**src/rtl/fetch_sequencer_if.sv**
```systemverilog
// Bundle between the fetch sequencer, the instruction ROM, decode and trap/redirect sources.
// master = fetch_sequencer side, slave = ROM/decode/core side.
interface fetch_sequencer_if;
    logic [31:0] imem_pc;
    logic [31:0] imem_id;
    logic        id_valid;
    logic [31:0] id_instr;
    logic [31:0] id_pc;
    logic        id_fault;
    logic        id_ready;
    logic        redirect_vld;
    logic [31:0] redirect_pc;
    logic        illop_req;
    logic        irq;
    logic [31:0] xp_out;
    logic        xp_we;
    logic        sup;

    modport master (
        output imem_pc, input imem_id,
        output id_valid, output id_instr, output id_pc, output id_fault, input id_ready,
        input redirect_vld, input redirect_pc, input illop_req, input irq,
        output xp_out, output xp_we, output sup
    );

    modport slave (
        input imem_pc, output imem_id,
        input id_valid, input id_instr, input id_pc, input id_fault, output id_ready,
        output redirect_vld, output redirect_pc, output illop_req, output irq,
        input xp_out, input xp_we, input sup
    );
endinterface

```
**src/rtl/fetch_sequencer.sv**
```systemverilog
// PC owner / ROM sequencer with a 2-entry queue to decode; handles redirects, illop traps, irq.
// Latency: first id 2 cycles after reset, 1 cycle after a flush; backpressure: id_ready=0 fills the queue and freezes fetch.
module fetch_sequencer #(
    parameter logic [31:0] RESET_ADDR = 32'h8000_0000,
    parameter logic [31:0] ILLOP_ADDR = 32'h8000_01F0,
    parameter logic [31:0] XADR_ADDR  = 32'h8000_01F8,
    parameter int unsigned IMEM_WORDS = 128
) (
    input  logic              clk,
    input  logic              rst,
    fetch_sequencer_if.master bus
);
    typedef enum logic [1:0] {S_BOOT, S_RUN, S_FLUSH} state_t;

    typedef struct packed {
        logic [31:0] pc;
        logic [31:0] instr;
        logic        fault;
    } entry_t;

    state_t      state, state_nxt;
    entry_t      q [2];
    entry_t      head_ent;
    logic [31:0] fetch_pc;
    logic        head;
    logic        tail;
    logic [1:0]  count;
    logic        sup_r;
    logic        stop;
    logic [31:0] xp_out_r;
    logic        xp_we_r;

    logic        valid;
    logic        fault_now;
    logic        take_illop, take_irq, take_redir, flush;
    logic        push, pop;

    assign valid     = (count != 2'd0);
    assign head_ent  = q[head];
    assign tail      = head ^ count[0];
    assign fault_now = ({3'b000, fetch_pc[30:2]} >= IMEM_WORDS);

    assign bus.imem_pc  = {1'b0, fetch_pc[30:2], 2'b00};
    assign bus.id_valid = valid;
    assign bus.id_instr = valid ? head_ent.instr : 32'h0;
    assign bus.id_pc    = valid ? head_ent.pc    : 32'h0;
    assign bus.id_fault = valid & head_ent.fault;
    assign bus.xp_out   = xp_out_r;
    assign bus.xp_we    = xp_we_r;
    assign bus.sup      = sup_r;

    always_ff @(posedge clk) begin
        if (rst) state <= S_BOOT;
        else     state <= state_nxt;
    end

    // Event priority illop > irq > redirect; any taken event squashes both pop and push.
    always_comb begin
        state_nxt  = state;
        take_illop = 1'b0;
        take_irq   = 1'b0;
        take_redir = 1'b0;
        push       = 1'b0;
        pop        = 1'b0;
        if (valid && bus.illop_req)          take_illop = 1'b1;
        else if (valid && bus.irq && !sup_r) take_irq   = 1'b1;
        else if (bus.redirect_vld)           take_redir = 1'b1;
        flush = take_illop | take_irq | take_redir;
        pop   = valid & bus.id_ready & ~flush;
        case (state)
            S_BOOT:  state_nxt = S_RUN;
            default: begin
                state_nxt = S_RUN;
                push      = ~stop & ((count != 2'd2) | pop);
            end
        endcase
        if (flush) begin
            state_nxt = S_FLUSH;
            push      = 1'b0;
        end
    end

    always_ff @(posedge clk) begin
        if (push) q[tail] <= '{fetch_pc, (fault_now ? 32'h0 : bus.imem_id), fault_now};
    end

    always_ff @(posedge clk) begin
        if (rst) begin
            fetch_pc <= RESET_ADDR;
            head     <= 1'b0;
            count    <= 2'd0;
            sup_r    <= 1'b1;
            stop     <= 1'b0;
            xp_out_r <= 32'h0;
            xp_we_r  <= 1'b0;
        end else begin
            xp_we_r <= take_illop | take_irq;
            if (flush) begin
                head  <= 1'b0;
                count <= 2'd0;
                stop  <= 1'b0;
                if (take_illop || take_irq) begin
                    fetch_pc <= take_illop ? ILLOP_ADDR : XADR_ADDR;
                    sup_r    <= 1'b1;
                    xp_out_r <= head_ent.pc + 32'd4;
                end else begin
                    // User mode cannot raise the supervisor bit through a jump.
                    fetch_pc <= {bus.redirect_pc[31] & sup_r, bus.redirect_pc[30:0] & 31'h7FFF_FFFC};
                    sup_r    <= bus.redirect_pc[31] & sup_r;
                end
            end else begin
                if (push) begin
                    fetch_pc <= {fetch_pc[31], fetch_pc[30:0] + 31'd4};
                    if (fault_now) stop <= 1'b1;
                end
                if (pop) head <= ~head;
                count <= count + {1'b0, push} - {1'b0, pop};
            end
        end
    end
endmodule

```
**src/flat_wrapper.sv**
```systemverilog
// flat-port wrapper written by rule: the top's interface ports become plain ports
module fetch_sequencer_flat 
#(
    parameter logic [31:0] RESET_ADDR = 32'h8000_0000,
    parameter logic [31:0] ILLOP_ADDR = 32'h8000_01F0,
    parameter logic [31:0] XADR_ADDR  = 32'h8000_01F8,
    parameter int unsigned IMEM_WORDS = 128
)
  (clk, rst, bus_imem_pc, bus_imem_id, bus_id_valid, bus_id_instr, bus_id_pc, bus_id_fault, bus_id_ready, bus_redirect_vld, bus_redirect_pc, bus_illop_req, bus_irq, bus_xp_out, bus_xp_we, bus_sup);
  fetch_sequencer_if bus_i ();
  input  logic clk;
  input  logic rst;
  output wire logic [$bits(bus_i.imem_pc)-1:0] bus_imem_pc;
  input wire logic [$bits(bus_i.imem_id)-1:0] bus_imem_id;
  output wire logic [$bits(bus_i.id_valid)-1:0] bus_id_valid;
  output wire logic [$bits(bus_i.id_instr)-1:0] bus_id_instr;
  output wire logic [$bits(bus_i.id_pc)-1:0] bus_id_pc;
  output wire logic [$bits(bus_i.id_fault)-1:0] bus_id_fault;
  input wire logic [$bits(bus_i.id_ready)-1:0] bus_id_ready;
  input wire logic [$bits(bus_i.redirect_vld)-1:0] bus_redirect_vld;
  input wire logic [$bits(bus_i.redirect_pc)-1:0] bus_redirect_pc;
  input wire logic [$bits(bus_i.illop_req)-1:0] bus_illop_req;
  input wire logic [$bits(bus_i.irq)-1:0] bus_irq;
  output wire logic [$bits(bus_i.xp_out)-1:0] bus_xp_out;
  output wire logic [$bits(bus_i.xp_we)-1:0] bus_xp_we;
  output wire logic [$bits(bus_i.sup)-1:0] bus_sup;
  assign bus_imem_pc = bus_i.imem_pc;
  assign bus_i.imem_id = bus_imem_id;
  assign bus_id_valid = bus_i.id_valid;
  assign bus_id_instr = bus_i.id_instr;
  assign bus_id_pc = bus_i.id_pc;
  assign bus_id_fault = bus_i.id_fault;
  assign bus_i.id_ready = bus_id_ready;
  assign bus_i.redirect_vld = bus_redirect_vld;
  assign bus_i.redirect_pc = bus_redirect_pc;
  assign bus_i.illop_req = bus_illop_req;
  assign bus_i.irq = bus_irq;
  assign bus_xp_out = bus_i.xp_out;
  assign bus_xp_we = bus_i.xp_we;
  assign bus_sup = bus_i.sup;
  fetch_sequencer #(.RESET_ADDR(RESET_ADDR), .ILLOP_ADDR(ILLOP_ADDR), .XADR_ADDR(XADR_ADDR), .IMEM_WORDS(IMEM_WORDS)) u_core (.clk(clk), .rst(rst), .bus(bus_i));
endmodule
```
**config.mk**
```make
export PLATFORM = ihp-sg13g2
export DESIGN_NAME = fetch_sequencer_flat
export DESIGN_NICKNAME = d
export VERILOG_FILES = /design/src/rtl/fetch_sequencer_if.sv /design/src/rtl/fetch_sequencer.sv /design/src/flat_wrapper.sv
export SDC_FILE = /design/constraint.sdc
export NUM_CORES = 1
export LEC_CHECK = 0
export BUFFER_PORTS_ARGS = -buffer_cell sg13g2_buf_2
export CAP_MARGIN = 0
export CORE_MARGIN = 25
export CORE_UTILIZATION = 40
export DETAILED_ROUTE_END_ITERATION = 10
export PLACE_DENSITY = 0.61
export SYNTH_ARGS = -nofsm -noshare
export SYNTH_HDL_FRONTEND = slang
export SYNTH_SLANG_ARGS = --single-unit
```
**constraint.sdc**
```tcl
create_clock -name clk -period 1.55 [get_ports clk]
set_clock_uncertainty 0.2 [all_clocks]
set_input_delay 0.155 -clock clk [delete_from_list [all_inputs] [get_ports clk]]
set_output_delay 0.155 -clock clk [all_outputs]
set_load 0.01 [all_outputs]
```
==> results.py, run 1 <==
metrics = {
    "clock_network": {
        "htreeDepth": 5,
        "cts_buffers": 49,
        "cts-root-buf": "buf_8",
        "cts.sinks": 195,
        "cts_buffer_depth": 3,
        "cts_tree": "built",
        "clk_pin_slew_ps": 30,
        "clk_latency_ps": 380,
    },
    "yosys": {
        "postSynthAreaPerCell_um2": 16.2,
        "ys_ff_latch": 195,
        "synth_flop_cell": "dfrbpq_1",
        "netlist_instances": 1182,
        "ys_warn_count": 1,
        "ys_seq_area_share_pct": 50.0,
        "synth_area_um2": 19100,
        "ys_types": 36,
    },
    "global_route": {
        "grt_pass1_vias": 10400,
        "use_metal3_pct": 14.6,
        "grt_pass1_wl_mm": 71.0,
        "use_metal4_pct": 0.178,
        "overflow": 0,
        "grt.metal2_usage_pct": 19.6,
        "grt_use_total_pct": 8.46,
        "top_usage_layer": "Metal2",
        "antenna_found_initial": 0,
        "grt_start_max_net_pins": 17,
    },
    "critical_path": {
        "path_max_fanout": 7,
        "crit_top_cell": "buf_1",
        "worstPathRequired_ps": 1610,
        "max_stage_delay_ps": 200,
        "critPathKind": "register to register",
        "start_kind": "register",
        "cp-end-kind": "register",
        "path_cells": "buf_8, buf_16, buf_1, mux2_1, and2_1, nand4_1, buf_1, nor4_2, xnor2_1, a21o_1",
        "arrival_ps": 1760,
        "cp_slowest_cell": "dfrbpq_2",
    },
    "detailed_routing": {
        "drcViolationCount": 0,
        "wl_mm": 48.8,
        "via_count": 10100,
        "first_iter_violations": 506,
        "viasPerCell": 5.34,
        "wl_per_cell_um": 25.7,
        "drt_pre_antenna_iters": 4,
        "antenna_left": 0,
    },
    "timing": {
        "worst_pin_slew_ps": 250,
        "rsz0062_at_grt": "true",
        "fmax_mhz": 587,
        "period_share_pct": 110,
        "fin_tns_setup_ps": -1610,
        "post-route-min-period_ps": 1700,
        "finalHoldViolations": 0,
        "max_slew_margin_pct": 90.0,
        "slew_violations": 0,
        "setup_viol": 34,
        "drv_fanout": 1,
        "setup_slack_ps": -155,
    },
    "run_status": {
        "failed_checks": "max-fanout violations, negative setup slack",
        "outcome": "complete, but fails checks",
    },
    "power_and_ir_drop": {
        "p_clk_share_pct": 32.2,
        "net-switching-power_mw": 2.76,
        "ir_drop_uv": 23300,
        "seqPwrFrac_pct": 54.1,
        "power_density_nw_per_um2": 495,
        "comb_power_share_pct": 13.7,
        "switching_share_pct": 19.1,
        "leakagePower_nw": 1350,
        "internal_power_mw": 11.7,
    },
    "placement": {
        "place_hpwl_mm": 36.9,
        "numPortBuffers": 192,
        "place_ws_ps": -148,
        "routabilityCongestion": 0.531,
        "placedCellCount": 1684,
    },
    "cells_and_area": {
        "layout_common_cells": "buf_2 (239), tiehi (195), dfrbpq_1 (191), buf_1 (186), nand2_1 (185)",
        "layout-drive-gt1-share_pct": 28.8,
        "fin_nets": 1964,
        "fin_cells": 1895,
        "diodes": 0,
        "finish.utilization_pct": 62.1,
        "final_common_cell": "buf_2",
        "syn2layout_area_growth_pct": 52.5,
    },
    "job": {
        "maxCapViolations": 0,
    },
    "floorplan": {
        "core_area_um2": 47000,
        "nWellTaps": 0,
        "die_h_um": 269,
        "num_io_pins": 202,
        "dieWidth_um": 269,
        "initial_core_util_pct": 40.7,
        "fp.dieArea_um2": 72100,
        "rows": 57,
    },
    "min_path": {
        "min-delay-path-class": "register to register",
    },
}
[registers in the layout, indices dropped and copies added, names as in the netlist, named ones only]
name / flops
u_core.bus.sup: 1
u_core.bus.xp_out: 30
u_core.count: 2
u_core.state: 2
u_core.head: 1
u_core.q: 126
u_core.bus.xp_we: 1
u_core.fetch_pc: 30
u_core.stop: 1
[cell usage after synthesis (all sizes together) (12+ instances only)]
cell / instances / area share, %
a21o: 15 / 1.0
a21oi: 79 / 3.8
a221oi: 15 / 1.1
a22oi: 12 / 0.68
and2: 32 / 1.5
buf: 137 / 6.9
dfrbpq: 195 / 50
inv: 21 / 0.60
mux2: 59 / 5.6
nand2: 207 / 7.9
nand2b: 51 / 2.4
nand3: 33 / 1.6
nand3b: 12 / 0.80
nand4: 17 / 0.97
nor2: 50 / 1.9
nor2b: 18 / 0.85
nor3: 24 / 1.2
nor4: 19 / 1.1
o21ai: 134 / 6.4
xnor2: 14 / 1.1
xor2: 13 / 0.99
[worst paths after layout]
path,slack (ps),from,to,depth (start not counted)
worst max-delay path,-150,register,u_core.bus.xp_out[31]$_SDFFE_PP0P_,10
worst min register to register,80,u_core.q[1][9]$_DFFE_PP_,u_core.q[1][9]$_DFFE_PP_,2
worst min-delay path,80,u_core.q[1][9]$_DFFE_PP_,u_core.q[1][9]$_DFFE_PP_,2
worst max register to register,-150,register,u_core.bus.xp_out[31]$_SDFFE_PP0P_,10
[stage by stage]
stage               power [mW]  area (µm²)  hold WS [ps]
finish                    14.4       29100          82.0
global route              14.9       29100          94.3
CTS                       14.3       27200          48.7
detailed placement        9.39       23300          75.5
global placement          9.35       23300          71.2
floorplan                 8.76       20600          60.5
[routing by layer]
metal	vias to the layer above	wire, µm
Metal2	4546	24900
Metal5	-	0
Metal3	208	22400
Metal1	5368	-
Metal4	0	1450
[what timing repair did]
item                                    in CTS  in global routing
endpoints found under the hold margin      109                  0
cloned                                       0                  0
gates resized for setup                    159                204
setup buffers                               37                 59
hold buffers                                68                  0
pin swaps                                   66                 93
endpoints found under the setup margin     158                229
[critical path, delay by kind of cell, from the launching register on]
family / cells / cell delay [ps]
DFF: 1 / 200
xor gates and xnor gates: 1 / 140
and+or+nand+nor: 3 / 390
AOI/OAI and AO/OA: 1 / 130
muxes: 1 / 160
buffers and inverters: 4 / 370
[power by group through the flow]
stage	combinational [mW]	clock, mW	sequential (mW)
after CTS	1.76	4.70	7.80
after floorplan	0.927	0	7.83
after detailed placement	1.53	0	7.86
final	1.98	4.64	7.81
after global placement	1.50	0	7.85
after global routing	2.17	4.92	7.85
[cell type report]
type | instances | area [µm²]
inverters | 21 | 127
flip-flops and latches | 195 | 9560
fillers | 2410 | 17800
clock inverters | 3 | 16.3
multi-input cells | 827 | 8820
repair buffers | 598 | 7650
clock buffers | 49 | 1500
tie cells | 202 | 1470
[cell families (layout without fill, tap and decap cells)]
kind of cell / Yosys count / in the layout / share of synthesized area [%]
AOI/OAI and AO/OA: 255 / 255 / 12.9
buffers and inverters: 158 / 671 / 7.49
DFF: 195 / 195 / 50.0
and+or+nand+nor: 486 / 486 / 21.8
muxes: 59 / 59 / 5.62
xor gates and xnor gates: 27 / 27 / 2.05
other: 2 / 202 / 0.0760
(Power assumes the default switching activity.)
==> inputs of run 2 (changes only) <==
- CORE_UTILIZATION: 40 -> 51
- GPL_ROUTABILITY_DRIVEN: unset -> 0
- PLACE_DENSITY: 0.61 -> 0.76
==> results.py, run 2 (same netlist as run 1, synthesis figures left out) <==
metrics = {
    "run_status": {
        "outcome": "complete, but fails checks",
        "failed_checks": "max-fanout violations, negative setup slack",
    },
    "timing": {
        "finalHoldViolations": 0,
        "worst_pin_slew_ps": 266,
        "setup_slack_ps": -269,
        "fmax_mhz": 550,
        "post-route-min-period_ps": 1820,
        "drv_fanout": 1,
        "period_share_pct": 117,
        "max_slew_margin_pct": 89.4,
        "setup_viol": 77,
        "rsz0062_at_grt": "true",
        "slew_violations": 0,
    },
    "detailed_routing": {
        "drt_pre_antenna_iters": 5,
        "viasPerCell": 5.72,
        "antenna_left": 0,
        "first_iter_violations": 886,
        "wl_mm": 52.1,
        "drcViolationCount": 0,
        "via_count": 10700,
        "wl_per_cell_um": 27.9,
    },
    "cells_and_area": {
        "layout_common_cells": "buf_2 (237), tiehi (195), dfrbpq_1 (187), nand2_1 (166), buf_1 (164)",
        "final_common_cell": "buf_2",
        "seq_area_um2": 9570,
        "diodes": 0,
        "fillers": 1395,
        "syn2layout_area_growth_pct": 50.5,
        "multiInputGateArea_um2": 8820,
        "top_register": "u_core.q",
        "layout-drive-gt1-share_pct": 29.7,
        "largest_reg_flops": 126,
        "fin_nets": 1937,
    },
    "global_route": {
        "grt_use_total_pct": 10.7,
        "antenna_found_initial": 0,
        "grt_start_max_net_pins": 17,
        "overflow": 0,
        "grt_pass1_vias": 10600,
        "grt_pass1_wl_mm": 73.2,
    },
    "critical_path": {
        "cp-end-kind": "register",
        "critPathKind": "register to register",
        "start_kind": "register",
        "worstPathRequired_ps": 1610,
        "arrival_ps": 1880,
        "path_max_fanout": 6,
    },
    "floorplan": {
        "fp.dieArea_um2": 59300,
        "initial_core_util_pct": 52.4,
        "num_io_pins": 202,
        "nWellTaps": 0,
        "dieWidth_um": 244,
        "rows": 50,
        "core_area_um2": 36500,
        "die_h_um": 244,
    },
    "placement": {
        "place_ws_ps": -204,
        "place_hpwl_mm": 35.8,
        "numPortBuffers": 192,
    },
    "job": {
        "maxCapViolations": 0,
    },
    "power_and_ir_drop": {
        "power_density_nw_per_um2": 505,
        "internal_power_mw": 11.7,
        "ir_drop_uv": 18400,
        "comb_power_share_pct": 13.8,
        "leakagePower_nw": 762,
        "net-switching-power_mw": 2.85,
        "p_clk_share_pct": 32.1,
        "switching_share_pct": 19.6,
        "seqPwrFrac_pct": 54.1,
        "total_power_mw": 14.5,
    },
    "clock_network": {
        "cts-root-buf": "buf_8",
        "cts_tree": "built",
        "clk_pin_slew_ps": 30,
        "htreeDepth": 5,
        "cts_buffer_depth": 3,
        "clk_latency_ps": 370,
        "cts_buffers": 49,
        "cts.sinks": 195,
    },
    "min_path": {
        "min-delay-path-class": "primary input to register",
    },
}
==> run 2: cell types whose count changed in the layout (fill, tap and decap cells not counted), sizes merged <==
cell         change
dlygate4sd3      -2
buf             -25
==> run 2: worst max-delay path, cell delays in order (launching register included) <==
cell	delay, ps
dfrbpq_2	200
buf_2	100
buf_8	90
buf_8	80
nand2b_1	120
o21ai_1	200
nand4_1	170
buf_2	140
nor4_2	170
xnor2_1	120
a21o_1	120
==> run 2: through the flow <==
step / cell area, µm² / hold WS, ps / utilization (%) / instances / TNS [ps]
2_1_floorplan: 20600 / 60.5 / - / 1382 / 0
3_3_place_gp: 23100 / 71.3 / 63.5 / 1671 / -8140
3_5_place_dp: 23100 / 76.0 / 63.5 / 1671 / -12580
4_1_cts: 27400 / 17.0 / 75.2 / 1834 / -3520
5_1_grt: 28800 / 65.8 / 78.8 / 1868 / -15790
6_report: 28800 / 53.7 / 78.8 / 1868 / -6560
==> run 2: layout make-up <==
cell class              instances  share of cell area [%]
flip-flops and latches        195                    33.3
multi-input cells             827                    30.7
repair buffers                571                    25.2
clock buffers                  49                    5.23
tie cells                     202                    5.10
inverters                      21                   0.404
clock inverters                 3                  0.0568
==> run 2: final timing paths <==
check / start / end / slack, ps / cells past startpoint
worst max register to register: register / u_core.bus.xp_out[31]$_SDFFE_PP0P_ / -270 / 10
worst min register to register: u_core.q[1][22]$_DFFE_PP_ / u_core.q[1][22]$_DFFE_PP_ / 80 / 2
worst min-delay path: bus_irq / u_core.fetch_pc[3]$_SDFFE_PP0P_ / 50 / 7
worst max-delay path: register / u_core.bus.xp_out[31]$_SDFFE_PP0P_ / -270 / 10
==> run 2: layer usage <==
metal / vias to the layer above / global-route usage (%) / routed length (µm)
Metal5: - / 0 / 18
Metal1: 5323 / - / -
Metal4: 4 / 0.295 / 3400
Metal3: 485 / 17.1 / 22100
Metal2: 4866 / 26.4 / 26600
==> run 2: power groups by stage <==
| stage | registers, mW | logic, mW | clock network (mW) |
|---|---|---|---|
| floorplan | 7.83 | 0.927 | 0 |
| global placement | 7.86 | 1.42 | 0 |
| detailed placement | 7.88 | 1.46 | 0 |
| CTS | 7.83 | 1.73 | 4.68 |
| global route | 7.90 | 2.17 | 4.90 |
| finish | 7.85 | 2.01 | 4.65 |
==> run 2: repair_timing <==
action | 4_1_cts | 5_1_grt
setup buffers | 46 | 46
pin swaps | 67 | 143
gates resized for setup | 173 | 177
endpoints found under the hold margin | 107 | 0
endpoints found under the setup margin | 164 | 200
hold buffers | 67 | 0
==> inputs of run 3 (changes only) <==
- ABC_AREA: unset -> 1
- PLACE_DENSITY: 0.76 -> 0.77
==> results.py, run 3 <==
metrics = {
    "run_status": {
        "outcome": "complete, but fails checks",
        "failed_checks": "max-fanout violations, negative setup slack",
    },
    "global_route": {
        "grt_use_total_pct": 13.4,
        "grt_pass1_vias": 11600,
        "antenna_found_initial": 0,
        "grt_pass1_wl_mm": 88.0,
        "grt_start_max_net_pins": 17,
        "overflow": 0,
    },
    "detailed_routing": {
        "antenna_left": 0,
        "viasPerCell": 6.37,
        "wl_per_cell_um": 35.2,
        "wl_mm": 69.8,
        "drt_pre_antenna_iters": 5,
        "first_iter_violations": 1551,
        "drcViolationCount": 0,
        "via_count": 12600,
    },
    "floorplan": {
        "nWellTaps": 0,
        "fp.dieArea_um2": 56900,
        "initial_core_util_pct": 52.1,
        "dieWidth_um": 239,
        "num_io_pins": 202,
        "rows": 49,
        "die_h_um": 239,
        "core_area_um2": 34900,
    },
    "timing": {
        "setup_slack_ps": -1130,
        "setup_viol": 250,
        "period_share_pct": 173,
        "worst_pin_slew_ps": 342,
        "rsz0062_at_grt": "true",
        "hold_ws_ps": 101,
        "post-route-min-period_ps": 2680,
        "max_slew_margin_pct": 86.4,
        "fmax_mhz": 373,
        "slew_violations": 0,
        "drv_fanout": 1,
        "finalHoldViolations": 0,
    },
    "clock_network": {
        "cts.sinks": 195,
        "cts_buffer_depth": 3,
        "clk_pin_slew_ps": 30,
        "cts_tree": "built",
        "cts-root-buf": "buf_8",
        "htreeDepth": 5,
        "cts_buffers": 49,
        "clk_latency_ps": 380,
    },
    "yosys": {
        "ys_ff_latch": 195,
        "yosysTopAreaCellShare_pct": 52.6,
        "synth_flop_cell": "dfrbpq_1",
        "ys_seq_area_share_pct": 52.6,
        "postSynthAreaPerCell_um2": 15.6,
        "netlist_instances": 1164,
        "synth_area_leaders": "dfrbpq_1 (53%), o21ai_1 (6.5%), a21oi_1 (5.5%)",
        "yosys.area.top_type": "dfrbpq_1",
        "ys_top_cells_by_count": "dfrbpq_1 (195), o21ai_1 (131), nor2_1 (124), nand2_1 (122), inv_1 (119)",
        "ys_warn_count": 1,
        "synth_area_um2": 18100,
        "ys_types": 32,
        "yosys.cell_count.top_type": "dfrbpq_1",
    },
    "placement": {
        "place_area_um2": 23800,
        "numPortBuffers": 192,
        "placedCellCount": 1756,
        "place_hpwl_mm": 36.1,
    },
    "critical_path": {
        "cp-end-kind": "register",
        "setup.worst_path.start": "u_core.fetch_pc[4]$_SDFFE_PP0P_",
        "ff2ff_path_depth": 22,
        "rr_startpoint": "u_core.fetch_pc[4]$_SDFFE_PP0P_",
        "arrival_ps": 2720,
        "critPathKind": "register to register",
        "worstPathRequired_ps": 1590,
        "ff2ff_setup_slack_ps": -1130,
        "worstReg2RegEnd": "u_core.fetch_pc[29]$_SDFFE_PP0P_",
        "path_max_fanout": 4,
        "start_kind": "register",
    },
    "power_and_ir_drop": {
        "total_power_mw": 15.8,
        "power_density_nw_per_um2": 519,
        "leakagePower_nw": 650,
        "ir_drop_uv": 11500,
    },
    "cells_and_area": {
        "fillers": 954,
        "layout-drive-gt1-share_pct": 34.2,
        "diodes": 0,
        "largest_reg_flops": 126,
        "syn2layout_area_growth_pct": 67.3,
        "fin_nets": 2049,
        "final_common_cell": "buf_2",
        "layout_common_cells": "buf_2 (255), buf_1 (233), tiehi (195), dfrbpq_1 (191), o21ai_1 (131)",
        "fin_cells": 1982,
        "finish.utilization_pct": 87.1,
        "top_register": "u_core.q",
        "stdcell_area_um2": 30400,
    },
    "job": {
        "maxCapViolations": 0,
    },
    "min_path": {
        "min_from": "u_core.q[1][53]$_DFFE_PP_",
        "min_path_cells": 2,
        "min-delay-path-class": "register to register",
        "hold_path_end": "u_core.q[1][53]$_DFFE_PP_",
    },
}
==> run 3: per-layer routing <==
metal / global-route usage [%] / vias to the layer above / wire [µm]
Metal2: 34.0 / 5973 / 32100
Metal1: - / 5461 / -
Metal4: 2.06 / 30 / 10500
Metal3: 19.2 / 1171 / 27000
Metal5: 0 / - / 127
==> run 3: what timing repair did <==
action                     4_1_cts  5_1_grt
gates resized for setup        277      163
gates cloned                     0        0
pin swaps                       76       49
setup buffers                  114       65
setup endpoints to repair      242      255
hold endpoints to repair       101        0
hold buffers                    67        0
==> run 3: cell type report <==
type / instances / area [µm²] / share of cell area (%)
Clock inverter: 3 / 16.3 / 0.0538
Timing Repair Buffer: 676 / 9200 / 30.3
Sequential cell: 195 / 9560 / 31.5
Tie cell: 202 / 1470 / 4.83
Inverter: 120 / 757 / 2.49
Clock buffer: 51 / 1520 / 5.00
Multi-Input combinational cell: 735 / 7840 / 25.8
==> run 3: per-stage QoR <==
stage | TNS (ps) | worst slack (ps)
floorplan | -27500 | -868
global route | -111110 | -1280
finish | -90600 | -1130
global placement | -30600 | -640
detailed placement | -36490 | -747
CTS | -49010 | -766
==> run 3: worst max path at each step <==
stage | endpoint | slack, ps | depth (start not counted)
final | u_core.fetch_pc[29]$_SDFFE_PP0P_ | -1130 | 22
after global routing | u_core.fetch_pc[29]$_SDFFE_PP0P_ | -1280 | 22
after CTS | u_core.fetch_pc[30]$_SDFFE_PP0P_ | -770 | 21
after detailed placement | u_core.bus.xp_out[30]$_SDFFE_PP0P_ | -750 | 16
after global placement | u_core.bus.xp_out[30]$_SDFFE_PP0P_ | -640 | 16
after floorplan | u_core.bus.xp_out[31]$_SDFFE_PP0P_ | -870 | 19
==> run 3: where the power goes <==
part / total [mW] / switching [mW] / internal [mW]
clock network: 4.86 / 1.77 / 3.09
registers: 8.07 / 0.307 / 7.76
logic: 2.83 / 1.56 / 1.27
==> run 3: cells by family after synthesis <==
kind of cell	count (synthesis)	synth area share, %
AND/OR/NAND/NOR	387	17.5
AO/OA/AOI/OAI	297	16.5
buffers and inverters	232	8.56
flip-flops	195	52.6
multiplexers	33	3.30
XOR/XNOR	18	1.44
other	2	0.0800
==> run 3: critical path: stages (launching register included) <==
cell and delay [ps]:
dfrbpq_1 190, nand3_1 130, nor2_2 90, buf_2 100, nand2_2 60, nor2_2 80
nand3_1 170, nor2_2 100, nand3_1 110, nor2_2 100, nand2_2 70, nor2_2 80
nand2_2 70, nor2_2 80, nand3_1 120, nor2_2 100, nand2_2 80, nor2_2 130
nand2_2 110, nor2_2 100, nor2_1 70, o21ai_1 70, a21oi_1 130
